### src/rtl/if_insn_queue.sv
// if_insn_queue: prefetch FIFO between the IF/ID register and ID, letting IF run ahead while ID stalls.
module if_insn_queue #(
    parameter int DEPTH = 4,
    parameter int PTR_W = 2
) (
    input  logic             clk,
    input  logic             rst,
    input  logic [29:0]      if_pc,
    input  logic [31:0]      if_insn,
    input  logic             if_en,
    input  logic             if_stall,
    input  logic             flush,
    input  logic             id_stall,
    output logic [29:0]      q_pc,
    output logic [31:0]      q_insn,
    output logic             q_en,
    output logic             q_stall,
    output logic [PTR_W:0]   q_count,
    output logic             q_ovf
);
    logic [61:0]      mem [DEPTH];
    logic [PTR_W-1:0] wr_ptr, rd_ptr;
    logic [PTR_W:0]   count;
    logic             fresh, push, pop, full, wr;

    assign full    = count == (PTR_W+1)'(DEPTH);
    assign q_en    = count != '0;
    assign push    = fresh & if_en & ~flush;
    assign pop     = q_en & ~id_stall & ~flush;
    // a push into a full queue only lands if a slot frees on the same edge
    assign wr      = push & (~full | pop);
    assign q_stall = count >= (PTR_W+1)'(DEPTH-1);
    assign q_count = count;
    assign q_pc    = q_en ? mem[rd_ptr][61:32] : '0;
    assign q_insn  = q_en ? mem[rd_ptr][31:0]  : '0;

    always_ff @(posedge clk)
        if (wr) mem[wr_ptr] <= {if_pc, if_insn};

    always_ff @(posedge clk or negedge rst) begin
        if (!rst) begin
            wr_ptr <= '0;
            rd_ptr <= '0;
            count  <= '0;
            fresh  <= 1'b0;
            q_ovf  <= 1'b0;
        end else if (flush) begin
            wr_ptr <= '0;
            rd_ptr <= '0;
            count  <= '0;
            fresh  <= 1'b0;
        end else begin
            fresh <= ~if_stall;
            if (wr) wr_ptr <= wr_ptr + 1'b1;
            if (pop) rd_ptr <= rd_ptr + 1'b1;
            count <= (wr & ~pop) ? count + 1'b1 : (pop & ~wr) ? count - 1'b1 : count;
            if (push & ~wr) q_ovf <= 1'b1;
        end
    end
endmodule

### config.mk
export PLATFORM = asap7
export DESIGN_NAME = if_insn_queue
export DESIGN_NICKNAME = d
export VERILOG_FILES = /design/src/rtl/if_insn_queue.sv
export SDC_FILE = /design/constraint.sdc
export NUM_CORES = 1
export LEC_CHECK = 0
export BUFFER_PORTS_ARGS = -buffer_cell BUFx4_ASAP7_75t_R
export CAP_MARGIN = 20
export CORE_MARGIN = 2
export CORE_UTILIZATION = 35
export CORNER = TC
export CTS_CLUSTER_SIZE = 8
export DETAILED_ROUTE_END_ITERATION = 16
export PLACE_DENSITY = 0.52
export SYNTH_ARGS = -nofsm -noshare
export SYNTH_HDL_FRONTEND = slang
export SYNTH_SLANG_ARGS = --single-unit
### constraint.sdc
# times in ps, capacitances in fF
create_clock -name clk -period 329 [get_ports clk]
set_clock_uncertainty 15 [all_clocks]
set_input_delay 32.9 -clock clk [delete_from_list [all_inputs] [get_ports clk]]
set_output_delay 32.9 -clock clk [all_outputs]
set_load 0.5 [all_outputs]
### asap7_excerpts/config.mk
# Some lines of asap7/config.mk
# The design's config.mk overrides what is set with ?=.
export DONT_USE_CELLS          = *x1p*_ASAP7* *xp*_ASAP7*
export DONT_USE_CELLS          += SDF* ICG*
export IO_PLACER_H             ?= M4
export IO_PLACER_V             ?= M5
export MIN_ROUTING_LAYER       ?= M2
export MIN_CLK_ROUTING_LAYER   ?= M4
export MAX_ROUTING_LAYER       ?= M7
### asap7_excerpts/tech.lef
# Some lines of asap7/lef/asap7_tech_1x_201209.lef
LAYER M2
  TYPE ROUTING ;
  DIRECTION HORIZONTAL ;
  WIDTH 0.018 ;
  PITCH 0.045 0.036 ;
END M2
LAYER M3
  TYPE ROUTING ;
  DIRECTION VERTICAL ;
  PITCH 0.036 ;
  WIDTH 0.018 ;
END M3
LAYER M4
  TYPE ROUTING ;
  DIRECTION HORIZONTAL ;
  PITCH 0.048 ;
  WIDTH 0.024 ;
END M4
LAYER M5
  TYPE ROUTING ;
  DIRECTION VERTICAL ;
  PITCH 0.048 ;
  WIDTH 0.024 ;
END M5
LAYER M6
  TYPE ROUTING ;
  DIRECTION HORIZONTAL ;
  PITCH 0.064 ;
  WIDTH 0.032 ;
END M6
LAYER M7
  TYPE ROUTING ;
  DIRECTION VERTICAL ;
  PITCH 0.064 ;
  WIDTH 0.032 ;
  TYPE ROUTING ;
  DIRECTION VERTICAL ;
END M7
# Some lines of asap7/lef/asap7sc7p5t_28_R_1x_220121a.lef
SITE asap7sc7p5t
  CLASS CORE ;
  SIZE 0.054 BY 0.270 ;
END asap7sc7p5t
### asap7_excerpts/setRC.tcl
# Some lines of asap7/setRC.tcl
# kohm/um and fF/um, for estimates until the routed wires are extracted.
set_layer_rc -layer M2 -resistance 4.62311E-02 -capacitance 1.84542E-01
set_layer_rc -layer M3 -resistance 3.63251E-02 -capacitance 1.53955E-01
set_layer_rc -layer M4 -resistance 2.03083E-02 -capacitance 1.89434E-01
set_layer_rc -layer M5 -resistance 1.93005E-02 -capacitance 1.71593E-01
set_layer_rc -layer M6 -resistance 1.18619E-02 -capacitance 1.76146E-01
set_layer_rc -layer M7 -resistance 1.25311E-02 -capacitance 1.47030E-01
set_wire_rc -signal -resistance 3.23151E-02 -capacitance 1.73323E-01
set_wire_rc -clock -resistance 5.13971E-02 -capacitance 1.44549E-01
### asap7_excerpts/cells.lib
/* Excerpt of the cell library that the flow read, with its values unchanged. It holds, for a
   selection of cell families, the type with the most instances after synthesis of run 1. Some cells
   of the worst setup path after layout of run 1 are included. Some of that path's arcs have their
   delay table, in full. All files have the units and conditions of the first. Other cells,
   attributes and tables are omitted. */
/* asap7/lib/NLDM/asap7sc7p5t_AO_RVT_TT_nldm_211120.lib.gz */
library (asap7sc7p5t_AO_RVT_TT_nldm_211120) {
  delay_model : table_lookup;
  capacitive_load_unit (1,ff);
  leakage_power_unit : "1pW";
  time_unit : "1ps";
  voltage_unit : "1V";
  nom_temperature : 25;
  nom_voltage : 0.7;
  operating_conditions (PVT_0P7V_25C) {
    process : 1;
    temperature : 25;
    voltage : 0.7;
  }
  cell (AO21x1_ASAP7_75t_R) {
    area : 0.08748;
    leakage_power () {
      value : 121.333;
    }
    pin (Y) {
      direction : output;
      function : "(A1 * A2) + (B)";
    }
    pin (A1) {
      direction : input;
      capacitance : 0.556025;
      rise_capacitance : 0.556025;
      fall_capacitance : 0.547479;
    }
    pin (A2) {
      direction : input;
      capacitance : 0.57002;
      rise_capacitance : 0.57002;
      fall_capacitance : 0.56961;
    }
    pin (B) {
      direction : input;
      capacitance : 0.570737;
      rise_capacitance : 0.56451;
      fall_capacitance : 0.570737;
    }
  }
}
/* asap7/lib/NLDM/asap7sc7p5t_INVBUF_RVT_TT_nldm_220122.lib.gz */
library (asap7sc7p5t_INVBUF_RVT_TT_nldm_211120) {
  lu_table_template (delay_template_7x7_x1) {
    variable_1 : input_net_transition;
    variable_2 : total_output_net_capacitance;
  }
  cell (BUFx4_ASAP7_75t_R) {
    area : 0.10206;
    pin (Y) {
      direction : output;
      function : "A";
      timing () {
        related_pin : "A";
        timing_sense : positive_unate;
        timing_type : combinational;
        cell_fall (delay_template_7x7_x1) {
          index_1 ("5, 10, 20, 40, 80, 160, 320");
          index_2 ("2.88, 5.76, 11.52, 23.04, 46.08, 92.16, 184.32");
          values ( \
            "26.2343, 29.8807, 35.8191, 46.0612, 65.2762, 102.994, 178.149", \
            "27.8941, 31.5193, 37.4587, 47.7371, 66.9636, 104.715, 179.896", \
            "31.4725, 35.1102, 41.0524, 51.3385, 70.5737, 108.308, 183.491", \
            "38.9116, 42.5448, 48.4766, 58.6905, 77.8623, 115.406, 190.55", \
            "50.9699, 54.8296, 60.9802, 71.3553, 90.5755, 128.231, 203.381", \
            "67.451, 71.7564, 78.3801, 89.2315, 108.58, 146.122, 221.033", \
            "89.6679, 94.5543, 101.947, 113.531, 133.21, 170.792, 245.969" \
          );
        }
      }
    }
    pin (A) {
      direction : input;
      capacitance : 0.538751;
      rise_capacitance : 0.538751;
      fall_capacitance : 0.538594;
    }
  }
  cell (INVx1_ASAP7_75t_R) {
    area : 0.04374;
    leakage_power () {
      value : 51.1588;
    }
    pin (Y) {
      direction : output;
      function : "!A";
    }
    pin (A) {
      direction : input;
      capacitance : 0.619928;
      rise_capacitance : 0.619928;
      fall_capacitance : 0.619647;
    }
  }
}
/* asap7/lib/NLDM/asap7sc7p5t_OA_RVT_TT_nldm_211120.lib.gz */
library (asap7sc7p5t_OA_RVT_TT_nldm_211120) {
  cell (OA211x2_ASAP7_75t_R) {
    area : 0.11664;
    leakage_power () {
      value : 158.446;
    }
    pin (Y) {
      direction : output;
      function : "(A1 * B * C) + (A2 * B * C)";
    }
    pin (A1) {
      direction : input;
      capacitance : 0.488092;
      rise_capacitance : 0.483123;
      fall_capacitance : 0.488092;
    }
    pin (A2) {
      direction : input;
      capacitance : 0.516908;
      rise_capacitance : 0.516651;
      fall_capacitance : 0.516908;
    }
    pin (B) {
      direction : input;
      capacitance : 0.393812;
      rise_capacitance : 0.393812;
      fall_capacitance : 0.387549;
    }
    pin (C) {
      direction : input;
      capacitance : 0.404454;
      rise_capacitance : 0.404454;
      fall_capacitance : 0.395856;
    }
  }
}
/* asap7/lib/NLDM/asap7sc7p5t_SEQ_RVT_TT_nldm_220123.lib */
library (asap7sc7p5t_SEQ_RVT_TT_nldm_220123) {
  lu_table_template (delay_template_7x7) {
    variable_1 : input_net_transition;
    variable_2 : total_output_net_capacitance;
  }
  cell (DFFASRHQNx1_ASAP7_75t_R) {
    area : 0.37908;
    pin (QN) {
      direction : output;
      function : "IQN";
      timing () {
        related_pin : "CLK";
        timing_sense : non_unate;
        timing_type : rising_edge;
        cell_fall (delay_template_7x7) {
          index_1 ("5, 10, 20, 40, 80, 160, 320");
          index_2 ("0.72, 1.44, 2.88, 5.76, 11.52, 23.04, 46.08");
          values ( \
            "52.3163, 58.133, 67.2161, 80.6453, 102.26, 141.037, 216.121", \
            "54.0278, 59.8579, 68.9454, 82.3745, 103.994, 142.767, 217.848", \
            "57.3852, 63.2169, 72.3062, 85.7377, 107.359, 146.133, 221.215", \
            "63.0432, 68.8819, 77.9739, 91.4094, 113.046, 151.79, 226.828", \
            "71.2421, 77.1001, 86.1947, 99.6339, 121.274, 160.028, 235.072", \
            "82.509, 88.3227, 97.4044, 110.844, 132.466, 171.227, 246.26", \
            "97.6352, 103.419, 112.47, 125.896, 147.549, 186.348, 261.403" \
          );
        }
      }
    }
    pin (CLK) {
      direction : input;
      capacitance : 0.462899;
      rise_capacitance : 0.462899;
      fall_capacitance : 0.461096;
    }
    pin (D) {
      direction : input;
      capacitance : 0.561679;
      rise_capacitance : 0.561679;
      fall_capacitance : 0.558755;
    }
    pin (RESETN) {
      direction : input;
      capacitance : 0.73979;
      rise_capacitance : 0.73979;
      fall_capacitance : 0.737324;
    }
    pin (SETN) {
      direction : input;
      capacitance : 1.07945;
      rise_capacitance : 1.07724;
      fall_capacitance : 1.07945;
    }
    ff (IQN,IQNN) {
      clear : "!SETN";
      clocked_on : "CLK";
      next_state : "!D";
      preset : "!RESETN";
    }
  }
  cell (DFFHQNx1_ASAP7_75t_R) {
    area : 0.2916;
    leakage_power () {
      value : 229.737;
    }
    pin (QN) {
      direction : output;
      function : "IQN";
    }
    pin (CLK) {
      direction : input;
      capacitance : 0.474736;
      rise_capacitance : 0.474467;
      fall_capacitance : 0.474736;
    }
    pin (D) {
      direction : input;
      capacitance : 0.558822;
      rise_capacitance : 0.558822;
      fall_capacitance : 0.555706;
    }
    ff (IQN,IQNN) {
      clocked_on : "CLK";
      next_state : "!D";
    }
  }
}
/* asap7/lib/NLDM/asap7sc7p5t_SIMPLE_RVT_TT_nldm_211120.lib.gz */
library (asap7sc7p5t_SIMPLE_RVT_TT_nldm_211120) {
  cell (AND3x1_ASAP7_75t_R) {
    area : 0.08748;
    leakage_power () {
      value : 100.76;
    }
    pin (Y) {
      direction : output;
      function : "(A * B * C)";
    }
    pin (A) {
      direction : input;
      capacitance : 0.589755;
      rise_capacitance : 0.589102;
      fall_capacitance : 0.589755;
    }
    pin (B) {
      direction : input;
      capacitance : 0.553015;
      rise_capacitance : 0.553015;
      fall_capacitance : 0.541101;
    }
    pin (C) {
      direction : input;
      capacitance : 0.55229;
      rise_capacitance : 0.55229;
      fall_capacitance : 0.539277;
    }
  }
}
After elaboration in Yosys (flattened, before gate mapping)
Memory sizes are Yosys's and may differ from the RTL's. Index checks and enable logic that the tools add are counted.

Memory bits (read-only): 0. Bits of input ports: 68. Memories kept: 1. Logic and storage cells: 44. Output and inout port bits: 68. Bits in registers: 9. RAM bits: 248. Latch bits: 0.

Memories: mem (depth 4, bits a word 62, read ports 1, clocked after memory_dff 0, wr ports 1, line 21) `logic [61:0] mem [DEPTH];`.

$lt $le $gt $ge: 1. Muxes and demuxes: 12. Reductions and logical operators: 5. Multipliers: 0. Add/subtract/negate cells: 4. Div/mod/pow operators: 0. Shifts and indexed selects: 0. Equality and inequality tests: 1. Bitwise operators: 15.

Operators by type and width (count): $mux W32 (1); $mux W30 (1); $mux W3 (3); $and A1 B1 Y1 (8); $mux W2 (4); $not A1 Y1 (6); $reduce_bool A3 Y1 (2); $add A2 B1 Y2 const B (2); $reduce_bool A2 Y1 (2); $add A3 B1 Y3 const B (1); $eq A3 B3 Y1 const B (1); $ge A3 B2 Y1 const B (1); $mux W1 (3); $sub A3 B1 Y3 const B (1); $reduce_and A2 Y1 (1); $or A1 B1 Y1 (1).

Depth between registers and ports, before layout
Gate-level depths: netlist of run 1.

Word-level depth: 10. Depth in mapped cells: 8. Mapped depth without buffers: 4.

Worst setup path before layout of run 1
No wires, ideal clock.

Path kind: flip-flop to flip-flop. From: register count[1], in the netlist q_count[1]. To: memory mem[0][5]. Path buffers: 3. Stages on the path, launching flop included: 8. Arrival time: 259.8 ps. Setup time: 17.7 ps. Setup slack: 36.5 ps. Required time: 296.3 ps. Clock period less this slack: 292.5 ps. Path through: DFFASRHQNx1 > OA211x2 > AOI211x1 > BUFx6f > BUFx12f > BUFx12f > AND3x1 > AO21x2.

Word-level cells in the longest chain between the ends: 7. Elaborated cells between the ends (all ways): 9. Classes of those cells: eq/ne (1); mux (2); bitwise (5); reduce/logical (1).

Ends and longest elaborated chain: start: declaration (line 23) `logic [PTR_W:0] count;`; start signal: assignment (line 56) `count <= (wr & ~pop) ? count + 1'b1 : (pop & ~wr) ? count - 1'b1 : count;`; $reduce_bool A3 Y1 (line 27) `assign q_en = count != '0;`; $and A1 B1 Y1 (2 in series) (line 29) `assign pop = q_en & ~id_stall & ~flush;`; $or A1 B1 Y1 * (line 31) `assign wr = push & (~full | pop);`; $and A1 B1 Y1 * (line 31); $mux W1 * (line 38) `if (wr) mem[wr_ptr] <= {if_pc, if_insn};`; $mux W1 (implied by the code) * (line 38); end: declaration (line 21).

Every way passes the cells marked *; elsewhere a longest branch is shown, timed or not.

Final worst setup path of run 1
From: register rd_ptr[0]. To: output port q_insn[22].

Word-level cells in the longest chain between the ends: 2.

Ends and longest elaborated chain: start: declaration (line 22) `logic [PTR_W-1:0] wr_ptr, rd_ptr;`; start signal: assignment (line 55) `if (pop) rd_ptr <= rd_ptr + 1'b1;`; $mem_v2 Z4 W62; $mux W32 (line 35) `assign q_insn = q_en ? mem[rd_ptr][31:0] : '0;`; end: declaration (line 15) `output logic [31:0] q_insn,`.

No other way between the ends.

Use of the excerpt's cells after synthesis of run 1
Cells by type: INVx1 (count 259, total area 11.329 um^2); DFFHQNx1 (count 248, total area 72.317 um^2); AO21x1 (count 211, total area 18.458 um^2); AND3x1 (count 192, total area 16.796 um^2); OA211x2 (count 127, total area 14.813 um^2); DFFASRHQNx1 (count 9, total area 3.412 um^2); types not in the excerpt (22) (count 452, total area 44.338 um^2); all cells (count 1498, total area 181.463 um^2).

Cell delays on the worst setup path of the routed design of run 1
Extracted parasitics: loads include the wires, and delays are computed at the effective capacitance, not at the whole load.

Path kind: flip-flop to output port. Clock arrival at the launching flip-flop: 91.1 ps.

Arc by arc: DFFASRHQNx1 (arc CLK->QN, edge in and out rise->fall, wire delay to the input 0.0 ps, slew at the input 10.5 ps, load capacitance 1.31 fF, arc delay 58.9 ps); BUFx6f (arc A->Y, edge in and out fall->fall, wire delay to the input 0.1 ps, slew at the input 26.3 ps, load capacitance 12.79 fF, arc delay 28.5 ps); BUFx6f (arc A->Y, edge in and out fall->fall, wire delay to the input 3.2 ps, slew at the input 23.3 ps, load capacitance 6.09 fF, arc delay 24.3 ps); BUFx4f (arc A->Y, edge in and out fall->fall, wire delay to the input 1.1 ps, slew at the input 12.8 ps, load capacitance 13.68 fF, arc delay 29.7 ps); OA211x2 (arc A1->Y, edge in and out fall->fall, wire delay to the input 1.3 ps, slew at the input 29.6 ps, load capacitance 0.78 fF, arc delay 35.8 ps); OA21x2 (arc A1->Y, edge in and out fall->fall, wire delay to the input 0.1 ps, slew at the input 13.1 ps, load capacitance 1.87 fF, arc delay 26.8 ps); BUFx4 (arc A->Y, edge in and out fall->fall, wire delay to the input 0.5 ps, slew at the input 13.2 ps, load capacitance 0.70 fF, arc delay 26.3 ps).

Arrival time: 327.8 ps. Required time: 281.1 ps. Setup slack: -46.7 ps.

==> results of run 1 <==
## Yosys cell counts, types with 2 or more instances
cell type and count:
DFFASRHQNx1_ASAP7_75t_R 9, AOI211x1_ASAP7_75t_R 2, XNOR2x2_ASAP7_75t_R 3, BUFx6f_ASAP7_75t_R 2, AND5x1_ASAP7_75t_R 2, NAND2x2_ASAP7_75t_R 3
AO21x1_ASAP7_75t_R 211, AND3x1_ASAP7_75t_R 192, AO21x2_ASAP7_75t_R 40, OR5x1_ASAP7_75t_R 3, OA211x2_ASAP7_75t_R 127, AOI21x1_ASAP7_75t_R 62
NAND2x1_ASAP7_75t_R 124, OA21x2_ASAP7_75t_R 65, OR3x1_ASAP7_75t_R 2, BUFx4f_ASAP7_75t_R 2, AND4x1_ASAP7_75t_R 4, NOR2x1_ASAP7_75t_R 4
BUFx2_ASAP7_75t_R 97, DFFHQNx1_ASAP7_75t_R 248, INVx1_ASAP7_75t_R 259, AND2x2_ASAP7_75t_R 8, BUFx3_ASAP7_75t_R 14, BUFx12f_ASAP7_75t_R 11
## metal layers
layer / part of all wire / GRT usage / vias up
M1: - / - / 5659
M2: 0.41 / 0.1792 / 7850
M3: 0.48 / 0.1550 / 683
M4: 0.083 / 0.02113 / 137
M5: 0.029 / 0.01807 / 0
M6: 0 / 0 / 0
M7: 0 / 0 / -
## tightest hold or removal path, stage by stage
cell	delay (ps)
BUFx2_ASAP7_75t_R	13
BUFx2_ASAP7_75t_R	16
BUFx4_ASAP7_75t_R	21
BUFx2_ASAP7_75t_R	17
NOR2x1_ASAP7_75t_R	8
BUFx2_ASAP7_75t_R	17
## per-stage QoR
| stage | hold slack, ps | util | worst slack [ps] | setup TNS, ps |
|---|---|---|---|---|
| after detailed placement | 21.37 | 0.3823 | 21.77 | 0 |
| after global routing | 0.8517 | 0.4622 | -58.39 | -3532 |
| after floorplan | -3.263 | - | 36.50 | 0 |
| after CTS | 0.1251 | 0.4423 | -49.10 | -2755 |
| after global placement | 21.06 | 0.3823 | 24.35 | 0 |
| final | 5.474 | 0.4622 | -46.67 | -2651 |
## final cells by class
| cell class | count | area, um^2 | share of cell area |
|---|---|---|---|
| timing repair buffer | 427 | 44.63 | 0.1900 |
| clock buffer | 43 | 12.07 | 0.05139 |
| tap | 166 | 4.841 | 0.02061 |
| timing repair inverter | 1 | 0.1021 | 0.0004345 |
| inverter | 259 | 11.52 | 0.04903 |
| clock inverter | 3 | 0.8602 | 0.003662 |
| multi-input combinational | 855 | 84.75 | 0.3608 |
| tie | 9 | 0.3937 | 0.001676 |
| sequential | 257 | 75.73 | 0.3224 |
## cells by family after synthesis
group	Yosys count	share of synthesized area
XOR/XNOR	3	0.002651
other	1	0.0002410
AO/OA/AOI/OAI	508	0.2848
buffers and inverters	385	0.1269
AND/OR/NAND/NOR	344	0.1680
flip-flops	257	0.4173
## registers in the layout, summed over array words and instances (netlist names)
| register | flops |
|---|---|
| fresh | 1 |
| q_ovf | 1 |
| wr_ptr | 2 |
| mem | 248 |
| rd_ptr | 2 |
| q_count | 3 |
## timing repair
action | in CTS | in global routing
hold buffers | 207 | 0
gates resized for setup | 40 | 182
gates cloned | 2 | 22
endpoints found under the setup margin | 63 | 186
setup buffers | 7 | 14
endpoints found under the hold margin | 265 | 0
pin swaps | 2 | 95
## power by group through the flow
| stage | logic (W) | registers [W] | clock network, W |
|---|---|---|---|
| 2_1_floorplan | 0.000272 | 0.00116 | 0 |
| 3_3_place_gp | 0.000325 | 0.00116 | 0 |
| 3_5_place_dp | 0.000326 | 0.00117 | 0 |
| 4_1_cts | 0.000401 | 0.00115 | 0.00121 |
| 5_1_grt | 0.000443 | 0.00115 | 0.00124 |
| 6_report | 0.000419 | 0.00115 | 0.00120 |
## worst max-delay path by stage
stage / from / to / slack (ps)
floorplan: q_count[1]$_DFFE_PN0P_ / mem[0][5]$_DFFE_PP_ / 36
global placement: id_stall / mem[0][3]$_DFFE_PP_ / 24
detailed placement: id_stall / mem[0][5]$_DFFE_PP_ / 22
CTS: rd_ptr[0]$_DFFE_PN0P_ / q_pc[23] / -49
global route: rd_ptr[0]$_DFFE_PN0P_ / q_insn[22] / -58
finish: rd_ptr[0]$_DFFE_PN0P_ / q_insn[22] / -47
## layout by cell type (no fill, tap or decap), types with 62 or more instances in the layout
cell / instances
INVx1_ASAP7_75t_R: 254
DFFHQNx1_ASAP7_75t_R: 248
AO21x1_ASAP7_75t_R: 211
BUFx2_ASAP7_75t_R: 210
AND3x1_ASAP7_75t_R: 191
OA211x2_ASAP7_75t_R: 127
BUFx4_ASAP7_75t_R: 97
NAND2x1_ASAP7_75t_R: 90
OA21x2_ASAP7_75t_R: 65
AOI21x1_ASAP7_75t_R: 62
==> insert_results.sql, run 1 <==
INSERT INTO impl_metrics (metric_group, metric, value, unit) VALUES
('die', 'die_w', '26.77', 'um'),
('setup_path', 'worst-path-stages', '6', ''),
('power', 'combPwrFrac', '0.151', ''),
('setup_path', 'regToRegStartpoint', 'q_count[2]$_DFFE_PN0P_', ''),
('place', 'dpl-instance-area', '194.3', 'um^2'),
('power', 'peakVddDrop', '3.629', 'mV'),
('timing', 'final.min_clock_period', '375.7', 'ps'),
('setup_path', 'critical-path-slowest-cell', 'DFFASRHQNx1_ASAP7_75t_R', ''),
('clock_tree', 'cts_tree', 'done', ''),
('detailed_routing', 'drt_drc_violations_left', '0', ''),
('detailed_routing', 'route.vias.total', '14330', ''),
('clock_tree', 'ctsLongestPathBuffers', '3', ''),
('place', 'dp_hpwl', '2613', 'um'),
('clock_tree', 'path_clk_slew', '11', 'ps'),
('detailed_routing', 'post_drt_wl_per_cell', '2.433', 'um'),
('setup_path', 'crit_chain', 'BUFx6f > BUFx6f > BUFx4f > OA211x2 > OA21x2 > BUFx4', ''),
('timing', 'final_critical_path_setup_slack', '-46.67', 'ps'),
('yosys', 'netlist_top_cells_area', 'DFFHQNx1_ASAP7_75t_R (40%), AO21x1_ASAP7_75t_R (10%), AND3x1_ASAP7_75t_R (9.3%), OA211x2_ASAP7_75t_R (8.2%), INVx1_ASAP7_75t_R (6.2%)', ''),
('setup_path', 'rr_worst_depth', '8', ''),
('yosys', 'synth-seq-cells', '257', ''),
('power', 'netSwitchingFraction', '0.2361', ''),
('die', 'core_area', '508.3', 'um^2'),
('setup_path', 'critPathArrivalTime', '328', 'ps'),
('detailed_routing', 'detail_route.first_pass.iterations', '4', ''),
('power', 'totalPowerFinal', '0.002767', 'W'),
('min_path', 'hp-start', 'if_stall', ''),
('outcome', 'violations_in_the_final_reports', 'negative setup slack', ''),
('setup_path', 'critPathBufInv', '4', ''),
('global_routing', 'grt_start_max_net_pins', '113', ''),
('power', 'cell_internal_pwr', '0.002113', 'W'),
('final_layout', 'area_delta_synth_final', '29.45', '%'),
('clock_tree', 'cts-buffers-inserted', '38', ''),
('place', 'placer_s_final_routability_congestion_estimate', '0.5238', ''),
('global_routing', 'vias_in_the_first_global_route', '12990', ''),
('yosys', 'synth_top_area_share', '0.3985', ''),
('yosys', 'netlist_area', '181.5', 'um^2'),
('detailed_routing', 'm3WireLength', '2349', 'um'),
('detailed_routing', 'drt_iter0_markers', '326', ''),
('clock_tree', 'cts.htree.levels', '2', ''),
('global_routing', 'gr-usage-all-layers', '0.07692', ''),
('power', 'netSwitchingPower', '0.0006534', 'W'),
('outcome', 'run_status', 'finished with violations', ''),
('timing', 'max_freq', '2662', 'MHz'),
('setup_path', 'timing.critical_path.max_delay_family', 'buffers and inverters', ''),
('die', 'num_rows', '83', ''),
('yosys', 'synth-main-ff-cell', 'DFFHQNx1_ASAP7_75t_R', ''),
('setup_path', 'worstPathMaxFanout', '18', ''),
('timing', 'layout_worst_path_cycle_share', '1.142', ''),
('detailed_routing', 'antenna_left', '0', ''),
('final_layout', 'drive_gt1_frac', '0.4105', ''),
('global_routing', 'grt_first_pass_wirelength', '7050', 'um'),
('setup_path', 'start_kind', 'flop', ''),
('setup_path', 'worstPathRequired', '281', 'ps'),
('timing', 'setup_viol_count_final', '77', ''),
('yosys', 'synthCells', '1498', ''),
('min_path', 'worstHoldPathType', 'in -> reg', ''),
('yosys', 'synth.avg_cell_area', '0.1211', 'um^2'),
('setup_path', 'crit_type', 'reg -> out', ''),
('detailed_routing', 'm4_length', '408', 'um'),
('setup_path', 'crit-reg2reg-capture', 'mem[3][16]$_DFFE_PP_', ''),
('setup_path', 'crit_path_end_kind', 'output port', ''),
('min_path', 'min_delay_path_depth', '6', ''),
('final_layout', 'fillerInstances', '2618', ''),
('detailed_routing', 'totalWireLength', '4915', 'um'),
('min_path', 'worst_hold_path.endpoint', 'fresh$_DFF_PN0_', ''),
('place', 'port_buffers', '135', ''),
('yosys', 'synth_cell_type_count', '28', ''),
('die', 'fp.dieH', '26.77', 'um'),
('power', 'clockPowerShare', '0.434', ''),
('timing', 'timing.final.hold_violations', '0', ''),
('place', 'post-place-cells', '1723', '');
Power figures use the tool's default switching activity.
==> run 2: changes to the inputs <==
Settings changed: CORE_ASPECT_RATIO set to 1.1.
==> insert_results.sql, run 2 (synthesis gave the netlist of run 1 again) <==
INSERT INTO impl_metrics (metric_group, metric, value, unit) VALUES
('die', 'initial_core_utilization', '0.3568', ''),
('outcome', 'run_status', 'finished with violations', ''),
('clock_tree', 'ctsRootBufferMaster', 'BUFx8_ASAP7_75t_R', ''),
('detailed_routing', 'drt_iter0_markers', '262', ''),
('detailed_routing', 'post_drt_wl_per_cell', '2.336', 'um'),
('final_layout', 'post-route-cell-area', '225.6', 'um^2'),
('timing', 'max_slew.worst_pin.slew', '149.3', 'ps'),
('timing', 'final.min_clock_period', '374.8', 'ps'),
('place', 'dp_hpwl', '2648', 'um'),
('die', 'die_w', '25.71', 'um'),
('global_routing', 'grt_start_max_net_pins', '63', ''),
('timing', 'timing.final.hold_violations', '0', ''),
('detailed_routing', 'via_per_inst', '7.043', ''),
('timing', 'fin_tns_setup', '-2528', 'ps'),
('min_path', 'worstHoldPathType', 'in -> reg', ''),
('clock_tree', 'worstSkewPairLatency', '92', 'ps'),
('die', 'num_rows', '87', ''),
('global_routing', 'grt_first_pass_wirelength', '7055', 'um'),
('clock_tree', 'path_clk_slew', '10', 'ps'),
('final_layout', 'antenna_cells', '0', ''),
('place', 'port_buffers', '135', ''),
('place', 'placer_s_final_routability_congestion_estimate', '0.5365', ''),
('die', 'core_area', '508.7', 'um^2'),
('outcome', 'violations_in_the_final_reports', 'negative setup slack', ''),
('global_routing', 'grt.overflow.total', '0', ''),
('final_layout', 'utilization', '0.4435', ''),
('run', 'timing.max_cap.violations', '0', ''),
('place', 'dpl-instance-area', '195.2', 'um^2'),
('timing', 'setup_viol_count_final', '62', ''),
('final_layout', 'area_delta_synth_final', '24.32', '%'),
('die', 'design.die.area', '716.8', 'um^2'),
('setup_path', 'critPathArrivalTime', '327', 'ps'),
('timing', 'layout_worst_path_cycle_share', '1.139', ''),
('detailed_routing', 'detail_route.first_pass.iterations', '4', ''),
('detailed_routing', 'antenna_left', '0', ''),
('detailed_routing', 'totalWireLength', '4681', 'um'),
('die', 'boundaryPins', '136', ''),
('timing', 'slew_viols_final', '0', ''),
('clock_tree', 'cts-buffers-inserted', '38', ''),
('power', 'power_leakage', '238.8', 'nW'),
('global_routing', 'gr-usage-all-layers', '0.07641', ''),
('final_layout', 'leading_cell_type_in_the_layout_fill_and_taps_excluded', 'INVx1_ASAP7_75t_R', ''),
('timing', 'relSlewSlack', '0.5334', ''),
('detailed_routing', 'drt_drc_violations_left', '0', ''),
('setup_path', 'start_kind', 'flop', ''),
('final_layout', 'final_cell_mix', 'INVx1_ASAP7_75t_R (257), DFFHQNx1_ASAP7_75t_R (248), AO21x1_ASAP7_75t_R (211), BUFx2_ASAP7_75t_R (209), AND3x1_ASAP7_75t_R (191)', ''),
('setup_path', 'crit_path_end_kind', 'output port', ''),
('setup_path', 'worstPathMaxFanout', '19', ''),
('setup_path', 'crit_type', 'reg -> out', ''),
('final_layout', 'fillerInstances', '2648', ''),
('timing', 'rsz0062_at_grt', 'yes', ''),
('final_layout', 'top_register', 'mem', ''),
('final_layout', 'fin_nets', '1893', ''),
('detailed_routing', 'route.vias.total', '14110', ''),
('die', 'fp.dieH', '27.88', 'um'),
('global_routing', 'vias_in_the_first_global_route', '12850', ''),
('setup_path', 'worstPathRequired', '281', 'ps'),
('timing', 'max_freq', '2668', 'MHz'),
('clock_tree', 'ctsLongestPathBuffers', '3', ''),
('final_layout', 'largest_register_ffs', '248', ''),
('clock_tree', 'clock-sinks', '257', ''),
('power', 'p_per_area', '12060', 'mW/mm^2'),
('power', 'peakVddDrop', '6.215', 'mV'),
('timing', 'final_critical_path_setup_slack', '-45.83', 'ps'),
('final_layout', 'drive_gt1_frac', '0.3842', ''),
('clock_tree', 'cts_tree', 'done', ''),
('clock_tree', 'cts.htree.levels', '2', '');
run 2: final timing paths:
check / from / endpoint / slack (ps) / cells past startpoint
worst max register to register: fresh$_DFF_PN0_ / mem[1][58]$_DFFE_PP_ / 9 / 7
min in group asynchronous: rst / wr_ptr[1]$_DFFE_PN0P_ / 11 / 6
worst min-delay path: if_insn[23] / mem[3][23]$_DFFE_PP_ / 6 / 5
worst min register to register: mem[3][42]$_DFFE_PP_ / mem[3][42]$_DFFE_PP_ / 50 / 2
worst max-delay path: rd_ptr[0]$_DFFE_PN0P_ / q_insn[28] / -46 / 6
max in group asynchronous: rst / q_count[1]$_DFFE_PN0P_ / 269 / 6
run 2: stage by stage:
step	setup slack (ps)	power [W]	hold slack, ps	std cells
2_1_floorplan	36.50	0.001431	-3.263	1506
3_3_place_gp	23.82	0.001490	21.38	1744
3_5_place_dp	20.71	0.001492	21.44	1744
4_1_cts	-45.04	0.002733	1.978	2004
5_1_grt	-55.70	0.002794	2.626	2004
6_report	-45.83	0.002720	6.431	2004
run 2: area by class of cell:
cell class                 count  area [um^2]  share of cell area
multi-input combinational    855        83.00              0.3679
sequential                   257        75.73              0.3357
timing repair buffer         405        37.67              0.1670
clock buffer                  43        12.07             0.05351
inverter                     259        11.40             0.05054
tap                          174        5.074             0.02249
tie                            9       0.3937            0.001745
clock inverter                 2       0.2479            0.001099
run 2: timing repair:
action	4_1_cts	5_1_grt
setup endpoints to repair	63	89
setup buffers	7	0
endpoints found under the hold margin	265	0
resized for setup	55	7
cloned	3	1
pin swaps	2	1
hold buffers	205	0
run 2: metal layers:
metal / part of all wire / vias to the layer above / wire length (um) / track usage
M1: - / 5612 / - / -
M2: 0.42 / 7704 / 1988 / 0.1846
M3: 0.46 / 668 / 2156 / 0.1474
M4: 0.081 / 124 / 378 / 0.01930
M5: 0.033 / 3 / 153 / 0.02022
M6: 0.00021 / 3 / 1 / 0.00008450
M7: 0.00043 / - / 2 / 0.0006281
run 2: power breakdown:
part	total, W	internal (W)	switching [W]	leakage (nW)
Combinational	0.000392	0.000241	0.000151	163
Clock	0.00118	0.000768	0.000414	19.2
Sequential	0.00115	0.00108	0.0000671	56.3
run 2: critical path, cell delays in order (launching register included):
cell and delay, ps:
DFFASRHQNx1_ASAP7_75t_R 65, BUFx6f_ASAP7_75t_R 33, BUFx6f_ASAP7_75t_R 31, NAND2x1_ASAP7_75t_R 11, OA211x2_ASAP7_75t_R 36, OA21x2_ASAP7_75t_R 26
BUFx4_ASAP7_75t_R 26
==> run 3: changes to the inputs <==
Settings changed: GPL_TIMING_DRIVEN set to 0, SLEW_MARGIN set to 20.
==> insert_results.sql, run 3 (synthesis gave the netlist of run 1 again) <==
INSERT INTO impl_metrics (metric_group, metric, value, unit) VALUES
('setup_path', 'crit_path_end_kind', 'output port', ''),
('die', 'initial_core_utilization', '0.3568', ''),
('place', 'placer_s_final_routability_congestion_estimate', '0.5537', ''),
('timing', 'setup_viol_count_final', '312', ''),
('power', 'power_leakage', '304.1', 'nW'),
('min_path', 'worstHoldPathType', 'in -> reg', ''),
('setup_path', 'critical-path-slowest-cell', 'DFFASRHQNx1_ASAP7_75t_R', ''),
('timing', 'slew_viols_final', '0', ''),
('global_routing', 'gr-usage-all-layers', '0.08524', ''),
('die', 'core_area', '508.7', 'um^2'),
('timing', 'max_freq', '2692', 'MHz'),
('outcome', 'violations_in_the_final_reports', 'negative setup slack', ''),
('timing', 'final.min_clock_period', '371.5', 'ps'),
('final_layout', 'leading_cell_type_in_the_layout_fill_and_taps_excluded', 'INVx1_ASAP7_75t_R', ''),
('clock_tree', 'cts_tree', 'done', ''),
('setup_path', 'crit_chain', 'BUFx6f > BUFx12f > BUFx12f > NAND2x1 > OA211x2 > OA21x2 > BUFx4', ''),
('setup_path', 'critPathArrivalTime', '324', 'ps'),
('detailed_routing', 'totalWireLength', '5575', 'um'),
('final_layout', 'multi_input_comb_area', '83.15', 'um^2'),
('clock_tree', 'worstSkewPairLatency', '91', 'ps'),
('timing', 'final_critical_path_setup_slack', '-42.54', 'ps'),
('clock_tree', 'cts-buffers-inserted', '38', ''),
('final_layout', 'top_register', 'mem', ''),
('power', 'clockPowerShare', '0.441', ''),
('detailed_routing', 'antenna_left', '0', ''),
('setup_path', 'worstPathMaxFanout', '10', ''),
('detailed_routing', 'route.vias.total', '15120', ''),
('final_layout', 'final_cell_mix', 'INVx1_ASAP7_75t_R (256), DFFHQNx1_ASAP7_75t_R (248), BUFx2_ASAP7_75t_R (236), AO21x1_ASAP7_75t_R (211), AND3x1_ASAP7_75t_R (191)', ''),
('final_layout', 'fillerInstances', '2726', ''),
('global_routing', 'grt_start_max_net_pins', '11', ''),
('setup_path', 'worst-path-stages', '7', ''),
('detailed_routing', 'via_per_inst', '7.038', ''),
('final_layout', 'fin_nets', '2036', ''),
('outcome', 'run_status', 'finished with violations', ''),
('min_path', 'min_delay_path_depth', '4', ''),
('detailed_routing', 'post_drt_wl_per_cell', '2.595', 'um'),
('die', 'fp.dieH', '27.88', 'um'),
('global_routing', 'grt_first_pass_wirelength', '7716', 'um'),
('die', 'boundaryPins', '136', ''),
('place', 'port_buffers', '133', ''),
('power', 'combPwrFrac', '0.147', ''),
('timing', 'relSlewSlack', '0.6166', ''),
('setup_path', 'worstPathRequired', '281', 'ps'),
('die', 'design.die.area', '716.8', 'um^2'),
('power', 'p_per_area', '11090', 'mW/mm^2'),
('detailed_routing', 'drt_iter0_markers', '325', ''),
('clock_tree', 'path_clk_slew', '11', 'ps'),
('clock_tree', 'clock-sinks', '257', ''),
('final_layout', 'largest_register_ffs', '248', ''),
('setup_path', 'start_kind', 'flop', ''),
('power', 'peakVddDrop', '6.704', 'mV'),
('power', 'netSwitchingFraction', '0.2328', ''),
('global_routing', 'grt.overflow.total', '0', ''),
('setup_path', 'crit_type', 'reg -> out', ''),
('power', 'cell_internal_pwr', '0.002131', 'W'),
('final_layout', 'utilization', '0.4923', ''),
('final_layout', 'area_delta_synth_final', '38.00', '%'),
('global_routing', 'vias_in_the_first_global_route', '13300', ''),
('setup_path', 'timing.critical_path.slowest_cell_delay', '57', 'ps'),
('detailed_routing', 'drt_drc_violations_left', '0', ''),
('timing', 'hold_ws', '9.633', 'ps'),
('run', 'timing.max_cap.violations', '0', ''),
('place', 'dp_hpwl', '3430', 'um'),
('die', 'die_w', '25.71', 'um'),
('final_layout', 'antenna_cells', '0', ''),
('setup_path', 'timing.critical_path.max_delay_family', 'buffers and inverters', ''),
('power', 'netSwitchingPower', '0.0006469', 'W'),
('final_layout', 'drive_gt1_frac', '0.4281', ''),
('power', 'p_seq_frac', '0.412', ''),
('setup_path', 'critPathBufInv', '4', ''),
('clock_tree', 'cts.htree.levels', '2', ''),
('detailed_routing', 'detail_route.first_pass.iterations', '5', ''),
('timing', 'rsz0062_at_grt', 'yes', ''),
('clock_tree', 'ctsLongestPathBuffers', '3', ''),
('timing', 'max_slew.worst_pin.slew', '122.7', 'ps'),
('clock_tree', 'ctsRootBufferMaster', 'BUFx8_ASAP7_75t_R', ''),
('die', 'num_rows', '87', ''),
('timing', 'timing.final.hold_violations', '0', ''),
('setup_path', 'crit_top_cell', 'BUFx12f_ASAP7_75t_R', ''),
('final_layout', 'area.sequential', '75.73', 'um^2'),
('setup_path', 'rr_worst_depth', '12', ''),
('power', 'totalPowerFinal', '0.002778', 'W'),
('timing', 'layout_worst_path_cycle_share', '1.129', '');
[run 3: cell types whose count changed in the layout (fill, tap and decap cells not counted), sizes merged]
| cell | before | now |
|---|---|---|
| AND2 | 8 | 9 |
| NAND2 | 127 | 128 |
| INV | 261 | 262 |
| BUF | 448 | 589 |
[run 3: worst reg2reg max path, stage delays in order (launching register included)]
cell and delay [ps]:
DFFASRHQNx1_ASAP7_75t_R 59, BUFx6f_ASAP7_75t_R 24, BUFx6f_ASAP7_75t_R 18, BUFx6f_ASAP7_75t_R 17, OA211x2_ASAP7_75t_R 37, AOI211x1_ASAP7_75t_R 23
BUFx3_ASAP7_75t_R 29, BUFx6f_ASAP7_75t_R 19, BUFx12f_ASAP7_75t_R 19, AND2x6_ASAP7_75t_R 33, BUFx6f_ASAP7_75t_R 23, BUFx6f_ASAP7_75t_R 18
AO21x1_ASAP7_75t_R 19
[run 3: area by class of cell]
cell class,instances,share of cell area
buffer,125,0.08139
clock buffer,45,0.05077
clock inverter,1,0.0004075
inverter,259,0.04553
multi-input combinational,857,0.3320
sequential,257,0.3024
tap,174,0.02026
tie,9,0.001572
timing repair buffer,419,0.1650
timing repair inverter,2,0.0006404
[run 3: repair_timing]
| action | 4_1_cts | 5_1_grt |
|---|---|---|
| pin swaps | 0 | 53 |
| hold buffers | 205 | 2 |
| endpoints found under the setup margin | 89 | 257 |
| setup buffers | 3 | 41 |
| endpoints found under the hold margin | 266 | 2 |
| gates cloned | 5 | 36 |
| gates resized for setup | 117 | 245 |
[run 3: power groups by stage]
stage / Sequential [W] / Clock, W / Combinational [W]
after floorplan: 0.00116 / 0 / 0.000272
after global placement: 0.00116 / 0 / 0.000341
after detailed placement: 0.00117 / 0 / 0.000342
after CTS: 0.00115 / 0.00124 / 0.000390
after global routing: 0.00115 / 0.00127 / 0.000430
final: 0.00114 / 0.00123 / 0.000408
[run 3: final timing paths]
kind	from	to	slack (ps)
setup reg to reg	q_count[0]$_DFFE_PN0P_	mem[1][22]$_DFFE_PP_	-40
hold / removal	id_stall	q_count[2]$_DFFE_PN0P_	10
setup / recovery	rd_ptr[0]$_DFFE_PN0P_	q_pc[28]	-43
min in group asynchronous	rst	q_ovf$_DFFE_PN0P_	13
hold reg to reg	mem[3][11]$_DFFE_PP_	mem[3][11]$_DFFE_PP_	50
max in group asynchronous	rst	q_count[1]$_DFFE_PN0P_	266
[run 3: stage by stage]
| step | worst slack (ps) | std cells | instance area, um^2 | setup TNS (ps) |
|---|---|---|---|---|
| after detailed placement | -17.42 | 1813 | 200.5 | -638.0 |
| after global placement | -18.26 | 1813 | 200.5 | -719.1 |
| final | -42.54 | 2148 | 250.4 | -8882 |
| after global routing | -54.92 | 2148 | 250.4 | -11802 |
| after CTS | -44.38 | 2072 | 232.7 | -2635 |
| after floorplan | 36.50 | 1506 | 181.8 | 0 |
[run 3: routing by layer]
metal | vias up | global-route usage | wire length, um
M7 | - | 0 | 0
M3 | 698 | 0.1778 | 2756
M1 | 5901 | - | -
M5 | 0 | 0.01895 | 153
M6 | 0 | 0 | 0
M4 | 122 | 0.02015 | 375
M2 | 8397 | 0.1951 | 2290
